$ cat config.mk
export PLATFORM = asap7
export DESIGN_NAME = mfm_sync_decoder
export DESIGN_NICKNAME = d
export VERILOG_FILES = /design/src/rtl/mfm_sync_decoder.sv
export SDC_FILE = /design/constraint.sdc
export NUM_CORES = 1
export LEC_CHECK = 0
export BUFFER_PORTS_ARGS = -buffer_cell BUFx3_ASAP7_75t_R
export CORE_ASPECT_RATIO = 0.7
export CORE_MARGIN = 2
export CORE_UTILIZATION = 47
export CORNER = TC
export DETAILED_ROUTE_END_ITERATION = 8
export PLACE_DENSITY = 0.68
export SLEW_MARGIN = 0
export SYNTH_ARGS = -nofsm -noshare
export SYNTH_HDL_FRONTEND = slang
export SYNTH_SLANG_ARGS = --single-unit
$ cat constraint.sdc
# times in ps, capacitances in fF
create_clock -name clk_k -period 280 [get_ports clk_k]
set_input_delay 56 -clock clk_k [delete_from_list [all_inputs] [get_ports clk_k]]
set_output_delay 56 -clock clk_k [all_outputs]
set_load 5 [all_outputs]
$ cat src/rtl/mfm_sync_decoder.sv
// MFM sync hunter and decoder: finds the sync word in the recovered cell
// stream, frames 16-cell words and strips clock cells into data bytes.
//
// Ports:
//   clk_k     system clock, all logic on posedge
//   rst       synchronous active-high reset
//   cell_stb  one strobe per recovered bit cell
//   cell_dat  cell value, qualified by cell_stb
//   lck       PLL lock; low forces a return to hunt
//   dat_o     decoded byte, MSB first
//   dat_stb   dat_o valid strobe
//   sync_stb  sync word matched strobe
//   err_stb   MFM violation in the byte's raw word (with dat_stb)
//   busy      high while framing data words
//   byte_cnt  bytes emitted since the last sync
module mfm_sync_decoder #(
    parameter logic [15:0] SYNC_WORD = 16'h4489,
    parameter int          MAX_BYTES = 1088,
    parameter int          CNT_W     = 11
) (
    input  logic             clk_k,
    input  logic             rst,
    input  logic             cell_stb,
    input  logic             cell_dat,
    input  logic             lck,
    output logic [7:0]       dat_o,
    output logic             dat_stb,
    output logic             sync_stb,
    output logic             err_stb,
    output logic             busy,
    output logic [CNT_W-1:0] byte_cnt
);

    typedef enum logic {
        HUNT,
        DATA
    } state_e;

    localparam logic [CNT_W-1:0] MAX_C = CNT_W'(MAX_BYTES);

    state_e           state_q;
    logic [15:0]      sr_q;
    logic [15:0]      sr_d;
    logic [3:0]       cell_cnt_q;
    logic             prev_q;
    logic             match;
    logic             viol;
    logic [16:0]      span;
    logic [7:0]       byte_d;
    logic [CNT_W-1:0] byte_cnt_d;

    assign sr_d       = {sr_q[14:0], cell_dat};
    assign match      = cell_stb && (sr_d == SYNC_WORD);
    assign byte_cnt_d = byte_cnt + 1'b1;

    // Data cells sit in the odd-numbered slots of the raw word,
    // i.e. the even bit positions of the shift register.
    assign byte_d = {sr_d[14], sr_d[12], sr_d[10], sr_d[8],
                     sr_d[6],  sr_d[4],  sr_d[2],  sr_d[0]};

    // The last cell of the previous word joins the span so that
    // violations straddling the word boundary are caught too.
    always_comb begin
        span = {prev_q, sr_d};
        viol = |(span[16:1] & span[15:0]);
        for (int i = 0; i < 14; i++) begin
            if (span[i +: 4] == 4'b0000) begin
                viol = 1'b1;
            end
        end
    end

    always_ff @(posedge clk_k) begin
        if (rst) begin
            state_q    <= HUNT;
            sr_q       <= '0;
            cell_cnt_q <= '0;
            prev_q     <= 1'b0;
            dat_o      <= '0;
            dat_stb    <= 1'b0;
            sync_stb   <= 1'b0;
            err_stb    <= 1'b0;
            busy       <= 1'b0;
            byte_cnt   <= '0;
        end else begin
            dat_stb  <= 1'b0;
            sync_stb <= 1'b0;
            err_stb  <= 1'b0;
            if (!lck) begin
                state_q    <= HUNT;
                busy       <= 1'b0;
                cell_cnt_q <= '0;
                sr_q       <= '0;
            end else if (cell_stb) begin
                sr_q <= sr_d;
                if (match) begin
                    // Sync realigns framing from any position.
                    state_q    <= DATA;
                    busy       <= 1'b1;
                    sync_stb   <= 1'b1;
                    cell_cnt_q <= '0;
                    byte_cnt   <= '0;
                    prev_q     <= sr_d[0];
                end else if (state_q == DATA) begin
                    cell_cnt_q <= cell_cnt_q + 4'd1;
                    if (cell_cnt_q == 4'd15) begin
                        dat_o   <= byte_d;
                        dat_stb <= 1'b1;
                        err_stb <= viol;
                        prev_q  <= sr_d[0];
                        if (byte_cnt < MAX_C) begin
                            byte_cnt <= byte_cnt_d;
                        end
                        // Last permitted byte: emit it, then stop framing.
                        if (byte_cnt_d >= MAX_C) begin
                            state_q <= HUNT;
                            busy    <= 1'b0;
                        end
                    end
                end
            end
        end
    end

endmodule

Word-level counts from Yosys, hierarchy flattened
Cells that the tools add are included.
Cells by class
  bitwise gates (word level): 6
  shift operators: 0
  reduce and logical (&&, ||, !) cells: 29
  div/mod/pow operators: 0
  multipliers: 0
  order comparisons: 2
  muxes and demuxes: 33
  eq/ne operators: 2
  add/subtract/negate cells: 2
Operators with widths (count)
  4-bit logical NOT: 14
  11-bit 2-to-1 mux: 4
  1-bit 2-to-1 mux: 27
  16-bit AND: 1
  16-bit by 15-bit equality test with 1-bit output, second input constant: 1
  16-bit OR reduction: 1
  11-bit by 1-bit adder with 11-bit output, second input constant: 1
  11-bit greater-or-equal comparator, second input constant: 1
  11-bit < comparator, second input constant: 1
  5-bit AND reduction: 2
  4-bit 2-to-1 mux: 2
  4-bit AND reduction: 2
  2-bit nonzero test: 4
  6-bit OR reduction: 1
  1-bit NOT: 5
  5-bit OR reduction: 1
  4-bit by 1-bit adder with 4-bit output, second input constant: 1
  4-bit equality test, second input constant: 1
  3-bit OR reduction: 1
  2-bit AND reduction: 1
  2-bit OR reduction: 1
  1-bit logical AND: 1
Word-level totals
  bits in read-only memories: 0
  output and inout port bits: 23
  logic and storage cells: 84
  register bits: 44
  memory bits (writable): 0
  memories: 0
  input port bits: 5
  latch bits: 0

Depth between registers and ports, before layout
Gate-level depths: netlist of run 1.
  depth in word-level cells: 16
  mapped depth: 7

Least setup slack after synthesis of run 1
No wires, ideal clock.
  path kind: reg2reg
  from: register cell_cnt_q[1]
  to: register byte_cnt[1]
  arrival: 241.9 ps
  setup slack: 16.8 ps
  cell stages (with the launch flop): 6
  period minus slack after synthesis: 263.2 ps
  path buffers: 1
  cell sequence: DFFHQNx1 -> OR4x1 -> OR3x2 -> BUFx3 -> OR5x1 -> AOI21x1
On the way
  longest elaborated chain between the ends: 3
Ends and longest elaborated chain
  start: declaration: RTL line 44  | logic [3:0] cell_cnt_q;
  start signal: assignment: RTL line 105  | cell_cnt_q <= cell_cnt_q + 4'd1;
  4-bit equality test: RTL line 106  | if (cell_cnt_q == 4'd15) begin
  2-bit nonzero test (no line)
  5-bit AND reduction (no line)
  end signal: assignment: RTL line 112  | byte_cnt <= byte_cnt_d;
  end: declaration: RTL line 31  | output logic [CNT_W-1:0] byte_cnt
No other way between the ends.
A chain may end at the register's enable or synchronous reset.

Worst setup path after layout of run 1
  from: register sr_q[9]
  to: register byte_cnt[1]
On the way
  longest elaborated chain between the ends: 4
  elaborated cells on any way between the ends: 7
Ends and longest elaborated chain
  start: declaration: RTL line 42  | logic [15:0] sr_q;
  start signal: assignment: RTL line 95  | sr_q <= sr_d;
  16-bit by 15-bit equality test with 1-bit output *: RTL line 53  | assign match = cell_stb && (sr_d == SYNC_WORD);
  1-bit logical AND *: RTL line 53
  2-bit nonzero test (no line)
  5-bit AND reduction (no line)
Every way passes the cells marked *; elsewhere a longest branch is shown, timed or not.

==> flow_metrics.tcl, run 1 <==
set metrics [dict create \
    cp_max_fo 11 \
    via_per_inst 7.34 \
    routabilityCongestion 0.568 \
    cp-startpoint "sr_q[9]" \
    use_m2 0.160 \
    syn_area_um2 36.3 \
    sw_frac_of_total 0.270 \
    synth_seq_cells 44 \
    start_util 0.497 \
    drt_pass1_iterations 4 \
    drc 0 \
    start_kind "flop" \
    first_global_vias 2481 \
    crit_chain "NOR3x1 -> AND5x2 -> AO21x2 -> OR5x1 -> AOI21x1" \
    cap_violations 0 \
    ys_warn_count 1 \
    critPathSlowestCell "DFFHQNx1" \
    irDropWorstVdd_uv 3940 \
    pwr-share-seq 0.578 \
    fmax_mhz 3700 \
    synth_cells 299 \
    cpPeakStageDelay_ps 80 \
    rows 26 \
    vias 2950 \
    ys_types 34 \
    grt_pass1_wl_um 1240 \
    synth_area_per_cell_um2 0.122 \
    final_common_cell "BUFx3" \
    die-area_um2 165 \
    wl_per_cell_um 1.98 \
    worstSetupEndpointType "flop" \
    globalRouteOverflowTotal 0 \
    cts-htree-levels 2 \
    status "finished, final reports clean" \
    hpwl_um 619 \
    power.leakage_nw 42.6 \
    hold_violations 0 \
    fp.dieH_um 11.4 \
    fp.dieW_um 14.5 \
    final_layout_size_suffix_gt1_frac 0.371 \
    dp_cells 392 \
    cts_buffer_depth 2 \
    grtUsagem3 0.0923 \
    grt-busiest-layer "M2" \
    drt_iter0_drc 84 \
    fill_cells 380 \
    cts.sinks 44 \
    r2r-start "sr_q[9]" \
    cp.required_ps 322 \
    clkPwrFrac 0.267 \
    num_antenna_cells 0 \
    post-route-period-util 0.966 \
    io_buffers 27 \
    grt_max_degree 20 \
    setup_viol 0 \
    hold_path.class "in2reg" \
    power.switching_mw 0.0900 \
    finClkSkew_ps 4.81 \
    maxSlewHeadroom 0.767 \
    grtUsageTotal 0.0585 \
    nets 355 \
    clk-insertion-delay-late_ps 56 \
    grt_use_m4 0.0218 \
    fin_setup_tns_ps 0 \
    syn_to_final_growth_pct 16.2 \
    clk_pin_slew_ps 38 \
    worst-setup-path-type "reg2reg" \
    period_minus_slack_ps 270 \
    power.internal_mw 0.244 \
    min_from "rst" \
    fin_cells 402 \
    core-area_um2 73.2 \
    ys_seq_area_frac 0.353 \
    power_density_nw_per_um2 7900 \
    cp.arrival_ps 312 \
    syn_nets 304 \
    wl_um 797 \
    ant_nets 0 \
    power_frac_comb 0.154 \
    report.final.slew_viol_count 0 \
    final_cell_mix "BUFx3 (65), INVx1 (46), DFFHQNx1 (44)" \
    cts_tree "done" \
    tightest_slew_ps 74.6 \
    io_pins 28 \
    numCtsBuffers 5 \
    rsz0062_at_grt "no" \
    cts_root_buffer "BUFx2" \
]
==> cells by family after synthesis <==
logic type	after synthesis	synth area share
AND/OR/NAND/NOR	119	0.318
flip-flops	44	0.353
AO/OA/AOI/OAI	67	0.214
buffers and inverters	68	0.110
XOR/XNOR	1	0.00441
==> final timing paths <==
kind	endpoint	slack (ps)	cells after the start
min reg2reg	cell_cnt_q[3]	65	2
min	byte_cnt[1]	16	2
max reg2reg	byte_cnt[1]	10	5
max	byte_cnt[1]	10	5
==> routing by layer <==
metal / wire length [um] / share of wire / vias to the layer above
M2: 368 / 0.46 / 1576
M3: 318 / 0.40 / 197
M5: 18 / 0.023 / 0
M1: - / - / 1156
M6: 0 / 0 / 0
M4: 93 / 0.12 / 21
M7: 0 / 0 / -
==> through the flow <==
step	power, mW	instance area, um2	setup slack [ps]	utilization	hold slack (ps)
after floorplan	0.240	36.3	16.8	-	63.3
after global placement	0.252	41.4	16.2	0.566	64.9
after detailed placement	0.252	41.4	10.9	0.566	65.0
after CTS	0.334	42.0	6.33	0.574	14.8
after global routing	0.343	42.3	0.850	0.578	13.7
final	0.334	42.3	9.59	0.578	16.1
==> power by group through the flow <==
stage	logic [mW]	clock network (mW)	registers, mW
finish	0.0515	0.0893	0.193
global route	0.0538	0.0955	0.193
CTS	0.0510	0.0902	0.193
floorplan	0.0376	0	0.202
detailed placement	0.0507	0	0.202
global placement	0.0505	0	0.202
==> final cells by class <==
cell class | instances | area, um2 | area share
clock buffer | 7 | 0.598 | 0.0141
inverter | 46 | 2.01 | 0.0476
multi-input combinational | 188 | 19.6 | 0.464
sequential | 44 | 12.8 | 0.304
tap | 52 | 1.52 | 0.0359
timing repair buffer | 65 | 5.69 | 0.135
==> flip-flops by register name (all words and copies together), names as in the netlist <==
signal      count
cell_cnt_q      4
byte_cnt       11
busy            1
dat_o           8
err_stb         1
prev_q          1
dat_stb         1
sr_q           15
state_q         1
sync_stb        1
==> synthesized netlist by cell type, drive strengths merged <==
library cell / instances / share of area
AOI21: 1 / 0.0032
OAI22: 1 / 0.0040
XNOR2: 1 / 0.0044
AOI211: 4 / 0.019
AND5: 4 / 0.018
NAND3: 2 / 0.0088
AO21: 10 / 0.024
INV: 46 / 0.055
OR2: 3 / 0.0072
NOR2: 14 / 0.035
OAI21: 2 / 0.0064
AND3: 16 / 0.039
OA21: 14 / 0.039
NOR3: 2 / 0.0088
OR4: 13 / 0.037
DFFHQN: 44 / 0.35
OA211: 23 / 0.074
AO221: 5 / 0.020
AND2: 12 / 0.029
AND4: 11 / 0.031
NAND2: 22 / 0.053
BUF: 22 / 0.055
AO22: 3 / 0.011
OR3: 15 / 0.037
OR5: 5 / 0.016
AO32: 4 / 0.013
==> worst max-delay path: cells and delay by family (launching register included) <==
kind               cells  cell delay, ps
DFF                    1              80
AOI/OAI and AO/OA      2              56
and+or+nand+nor        3             118
==> repair_timing <==
item	CTS	global route
hold buffers	0	0
setup buffers	0	2
endpoints found under the setup margin	0	1
resized for setup	0	0
(Power assumes the default switching activity.)
==> inputs of run 2 (changes only) <==
--- a/config.mk
+++ b/config.mk
@@ -5,13 +5,14 @@
 export SDC_FILE = /design/constraint.sdc
 export NUM_CORES = 1
 export LEC_CHECK = 0
+export ABC_AREA = 1
 export BUFFER_PORTS_ARGS = -buffer_cell BUFx3_ASAP7_75t_R
 export CORE_ASPECT_RATIO = 0.7
 export CORE_MARGIN = 2
 export CORE_UTILIZATION = 47
 export CORNER = TC
 export DETAILED_ROUTE_END_ITERATION = 8
-export PLACE_DENSITY = 0.68
+export PLACE_DENSITY = 0.65
 export SLEW_MARGIN = 0
 export SYNTH_ARGS = -nofsm -noshare
 export SYNTH_HDL_FRONTEND = slang
==> flow_metrics.tcl, run 2 <==
set metrics [dict create \
    status "finished, final reports clean" \
    via_per_inst 6.53 \
    core-area_um2 82.9 \
    rsz0062_at_grt "yes" \
    post-route-period-util 0.966 \
    cap_violations 0 \
    synthArstFlopShare 0 \
    fill_cells 436 \
    finClkSkew_ps 3.44 \
    wl_per_cell_um 1.77 \
    synthMostInstantiatedCell "INVx1" \
    ant_nets 0 \
    rows 28 \
    cts_buffer_depth 2 \
    cpPeakStageDelay_ps 72 \
    grtUsageTotal 0.0549 \
    final_cell_mix "BUFx3 (62), INVx1 (54), DFFHQNx1 (43)" \
    cp_max_fo 11 \
    yosysTopAreaCellShare 0.320 \
    irDropWorstVdd_uv 3360 \
    hold_depth 4 \
    ys_types 32 \
    synth_seq_cells 44 \
    routabilityCongestion 0.600 \
    synth.area.top_cells "DFFHQNx1 (32%), OA21x2 (7.9%), AOI21x1 (7.0%)" \
    clk-insertion-delay-late_ps 58 \
    io_buffers 27 \
    cp.arrival_ps 315 \
    regMostFlops "sr_q" \
    synth_area_per_cell_um2 0.122 \
    place_area_um2 46.1 \
    final_common_cell "BUFx3" \
    cts.sinks 44 \
    power_density_nw_per_um2 7430 \
    dp_cells 435 \
    hold_path.class "in2reg" \
    fp.dieH_um 11.7 \
    power.leakage_nw 50.2 \
    globalRouteOverflowTotal 0 \
    period_minus_slack_ps 270 \
    ctsHoldBuffers 0 \
    setup_viol 0 \
    fin_ws_ps 9.53 \
    hold_violations 0 \
    grt_max_degree 19 \
    first_global_vias 2545 \
    synth_ff_type "DFFHQNx1" \
    grt_pass1_wl_um 1260 \
    crit_family "simple AND/OR/NAND/NOR gates" \
    cts_tree "done" \
    fin_cells 448 \
    synth_cells 329 \
    synth_top_cell_by_area "DFFHQNx1" \
    final_layout_size_suffix_gt1_frac 0.349 \
    cts-htree-levels 2 \
    ys_warn_count 1 \
    worstSetupEndpointType "flop" \
    vias 2927 \
    crit_buf_inv 1 \
    clk_pin_slew_ps 27 \
    drt_pass1_iterations 2 \
    drc 0 \
    fp.dieW_um 15.0 \
    cts_root_buffer "BUFx4" \
    fin_area_um2 47.8 \
    critPathSlowestCell "DFFHQNx1" \
    hpwl_um 631 \
    top_regs "sr_q (15), byte_cnt (11), dat_o (8)" \
    nets 396 \
    syn_area_um2 40.1 \
    start_util 0.484 \
    maxSlewHeadroom 0.742 \
    drt_iter0_drc 48 \
    tightest_slew_ps 82.5 \
    start_kind "flop" \
    crit_chain "AND2x2 -> AND2x2 -> NAND3x1 -> OAI21x1 -> NAND3x1 -> BUFx6f -> OAI21x1 -> AOI21x1" \
    num_antenna_cells 0 \
    syn_nets 334 \
    worstRegToRegCells 8 \
    numCtsBuffers 5 \
    ys_top_cells_by_count "INVx1 (54), DFFHQNx1 (44), NAND2x1 (31), OA21x2 (31), NOR2x1 (28)" \
    cp.required_ps 324 \
    report.final.slew_viol_count 0 \
    ys_seq_area_frac 0.320 \
    place_ws_ps -2.56 \
    syn_to_final_growth_pct 19.3 \
    fmax_mhz 3700 \
    largest_reg_flops 15 \
    worst-setup-path-type "reg2reg" \
    cp_num_cells 8 \
    die-area_um2 176 \
    total_power_mw 0.355 \
    wl_um 792 \
    io_pins 28 \
]
==> run 2: cell count changes in the layout (fill, tap and decap cells not counted), moves of 8 or more <==
cell     change
AOI21x1     +23
OA211x2     -21
OAI21x1     +20
OA21x2      +17
NOR2x1      +14
NAND3x1     +13
OR4x1       -10
INVx1        +8
OR3x1        -8
==> run 2: layout make-up <==
type / instances / area [um2] / area share
timing repair buffer: 67 / 6.15 / 0.129
inverter: 60 / 2.78 / 0.0582
clock inverter: 1 / 0.102 / 0.00213
tap: 56 / 1.63 / 0.0341
multi-input combinational: 213 / 23.4 / 0.489
sequential: 44 / 12.8 / 0.269
clock buffer: 7 / 0.919 / 0.0192
==> run 2: worst register-to-register path, stage by stage (launching register included) <==
cell and delay, ps:
DFFHQNx1 72, AND2x2 34, AND2x2 22, NAND3x1 22, OAI21x1 23, NAND3x1 25, BUFx6f 30, OAI21x1 18
AOI21x1 13
==> run 2: final timing paths <==
check                           startpoint          end  slack (ps)
worst max-delay path               sr_q[1]  byte_cnt[1]          10
worst max register to register     sr_q[1]  byte_cnt[1]          10
worst min register to register      prev_q       prev_q          53
worst min-delay path                   lck         busy          34
==> run 2: power breakdown <==
part	total (mW)	internal (mW)	leakage (nW)	switching (mW)
Clock	0.130	0.0646	1.34	0.0652
Sequential	0.189	0.187	9.72	0.00215
Combinational	0.0365	0.0167	39.1	0.0198
==> run 2: logic make-up after synthesis <==
| family | after synthesis | share of synthesized area |
|---|---|---|
| compound gates | 94 | 0.254 |
| simple gates | 111 | 0.293 |
| xor+xnor | 7 | 0.0280 |
| flops | 44 | 0.320 |
| buf+inv | 73 | 0.104 |
==> run 2: stage by stage <==
stage	hold WS (ps)	util	TNS, ps
2_1_floorplan	51.5	-	-9.31
5_1_grt	34.2	0.577	-13.2
3_3_place_gp	53.1	0.557	0
6_report	33.9	0.577	0
3_5_place_dp	53.2	0.557	-17.5
4_1_cts	33.5	0.569	0
==> run 2: timing repair <==
| action | 4_1_cts | 5_1_grt |
|---|---|---|
| endpoints found under the setup margin | 1 | 20 |
| setup buffers | 0 | 4 |
| resized for setup | 1 | 4 |
| pin swaps | 0 | 4 |
| gates cloned | 0 | 1 |
==> run 2: layer usage <==
| layer | wire length, um | global-route usage | vias up |
|---|---|---|---|
| M1 | - | - | 1186 |
| M5 | 12 | 0.0104 | 0 |
| M6 | 0 | 0 | 0 |
| M4 | 57 | 0.0162 | 16 |
| M7 | 0 | 0 | - |
| M3 | 325 | 0.0896 | 134 |
| M2 | 396 | 0.151 | 1591 |
==> inputs of run 3 (changes only) <==
--- a/config.mk
+++ b/config.mk
@@ -13,6 +13,7 @@
 export CORNER = TC
 export DETAILED_ROUTE_END_ITERATION = 8
 export PLACE_DENSITY = 0.65
+export REMOVE_ABC_BUFFERS = 1
 export SLEW_MARGIN = 0
 export SYNTH_ARGS = -nofsm -noshare
 export SYNTH_HDL_FRONTEND = slang
==> flow_metrics.tcl, run 3 (synthesized netlist as in run 2, its figures left out) <==
set metrics [dict create \
    vias 2807 \
    largest_reg_flops 15 \
    globalRouteOverflowTotal 0 \
    hold_violations 0 \
    fin_ws_ps 13.5 \
    worstSetupEndpointType "flop" \
    worst-setup-path-type "reg2reg" \
    place_area_um2 45.8 \
    cp.arrival_ps 310 \
    grtUsageTotal 0.0543 \
    ctsHoldBuffers 0 \
    hold_ws_ps 23.8 \
    reg2reg_slack_ps 13 \
    cts_buffer_depth 2 \
    io_buffers 27 \
    wl_um 765 \
    status "finished, final reports clean" \
    cp_max_fo 11 \
    fin_setup_tns_ps 0 \
    clk-insertion-delay-late_ps 58 \
    multi_input_area_um2 23.1 \
    fin_area_um2 46.6 \
    rsz0062_at_grt "yes" \
    cp.required_ps 324 \
    cts.sinks 44 \
    final_common_cell "BUFx3" \
    num_antenna_cells 0 \
    cts_tree "done" \
    final_cell_mix "BUFx3 (58), INVx1 (53), DFFHQNx1 (44)" \
    post-route-period-util 0.952 \
    wl_per_cell_um 1.73 \
    fp.dieW_um 15.0 \
    place_ws_ps 5.76 \
    fin_cells 441 \
    whs_endpoint "prev_q" \
    hold_path.class "in2reg" \
    rows 28 \
    critPathSlowestCell "DFFHQNx1" \
    setup_viol 0 \
    cts_root_buffer "BUFx4" \
    die-area_um2 176 \
    hold_depth 3 \
    ant_nets 0 \
    cts-htree-levels 2 \
    final_layout_size_suffix_gt1_frac 0.332 \
    via_per_inst 6.37 \
    start_kind "flop" \
    grt_max_degree 19 \
    worstRegToRegCells 7 \
    drt_pass1_iterations 3 \
    cap_violations 0 \
    tightest_slew_ps 81.0 \
    power_density_nw_per_um2 7090 \
    cpPeakStageDelay_ps 60 \
    report.final.slew_viol_count 0 \
    irDropWorstVdd_uv 3170 \
    maxSlewHeadroom 0.747 \
    io_pins 28 \
    seq_area_um2 12.8 \
    first_global_vias 2488 \
    finClkSkew_ps 3.58 \
    top_regs "sr_q (15), byte_cnt (11), dat_o (8)" \
    crit_chain "NAND2x1 -> OR4x1 -> OAI21x1 -> INVx2 -> NOR2x2 -> NAND3x1 -> AOI21x1" \
    numCtsBuffers 5 \
    clk_pin_slew_ps 26 \
    fp.dieH_um 11.7 \
    drc 0 \
    dp_cells 433 \
    power.leakage_nw 47.9 \
    syn_to_final_growth_pct 16.3 \
    hpwl_um 619 \
    grt_pass1_wl_um 1240 \
    rr_endpoint "byte_cnt[6]" \
    fill_cells 481 \
    drt_iter0_drc 61 \
    core-area_um2 82.9 \
    min_from "cell_dat" \
    r2r-start "sr_q[8]" \
    regMostFlops "sr_q" \
    fmax_mhz 3750 \
    routabilityCongestion 0.587 \
    nets 389 \
    start_util 0.484 \
    period_minus_slack_ps 267 \
]
run 3: cell count changes in the layout (fill, tap and decap cells not counted), moves of 2 or more:
cell     delta
NAND2x2     -2
INVx2       +2
BUFx2       +2
NAND2x1     +2
BUFx10      -2
BUFx3       -4
BUFx6f      -2
run 3: final cells by class:
class | instances | share of cell area
repair buffers | 61 | 0.118
well taps | 56 | 0.0350
flip-flops and latches | 44 | 0.275
inverters | 60 | 0.0597
clock buffers | 8 | 0.0166
multi-input cells | 212 | 0.495
run 3: what timing repair did:
action	in CTS	in global routing
setup buffers	0	0
endpoints found under the hold margin	0	0
gates resized for setup	0	1
setup endpoints to repair	0	6
run 3: per-layer routing:
layer	global-route usage	wire length (um)	part of all wire	up-vias
M2	0.151	382	0.50	1487
M1	-	-	-	1169
M3	0.0843	292	0.38	133
M6	0	0	0	0
M7	0	0	0	-
M4	0.0197	79	0.10	18
M5	0.0104	11	0.014	0
run 3: metrics by stage:
step	utilization	power, mW
finish	0.562	0.330
global route	0.562	0.340
global placement	0.553	0.232
floorplan	-	0.220
CTS	0.562	0.332
detailed placement	0.553	0.232
run 3: worst max path at each step:
stage	from	end
2_1_floorplan	sr_q[13]	byte_cnt[0]
3_5_place_dp	cell_stb	byte_cnt[7]
4_1_cts	sr_q[5]	byte_cnt[10]
3_3_place_gp	cell_stb	byte_cnt[1]
6_report	sr_q[8]	byte_cnt[6]
5_1_grt	sr_q[12]	byte_cnt[7]
run 3: where the power goes:
group | internal [mW] | leakage (nW) | switching, mW | total (mW)
Clock | 0.0460 | 0.870 | 0.0600 | 0.106
Sequential | 0.187 | 9.66 | 0.00174 | 0.189
Combinational | 0.0159 | 37.3 | 0.0196 | 0.0356
Total | 0.249 | 47.9 | 0.0813 | 0.330
run 3: critical path, delay by kind of cell (launching register included):
family,cells,cell delay (ps)
buffers and inverters,1,17
AOI/OAI and AO/OA,2,43
DFF,1,60
and+or+nand+nor,4,128
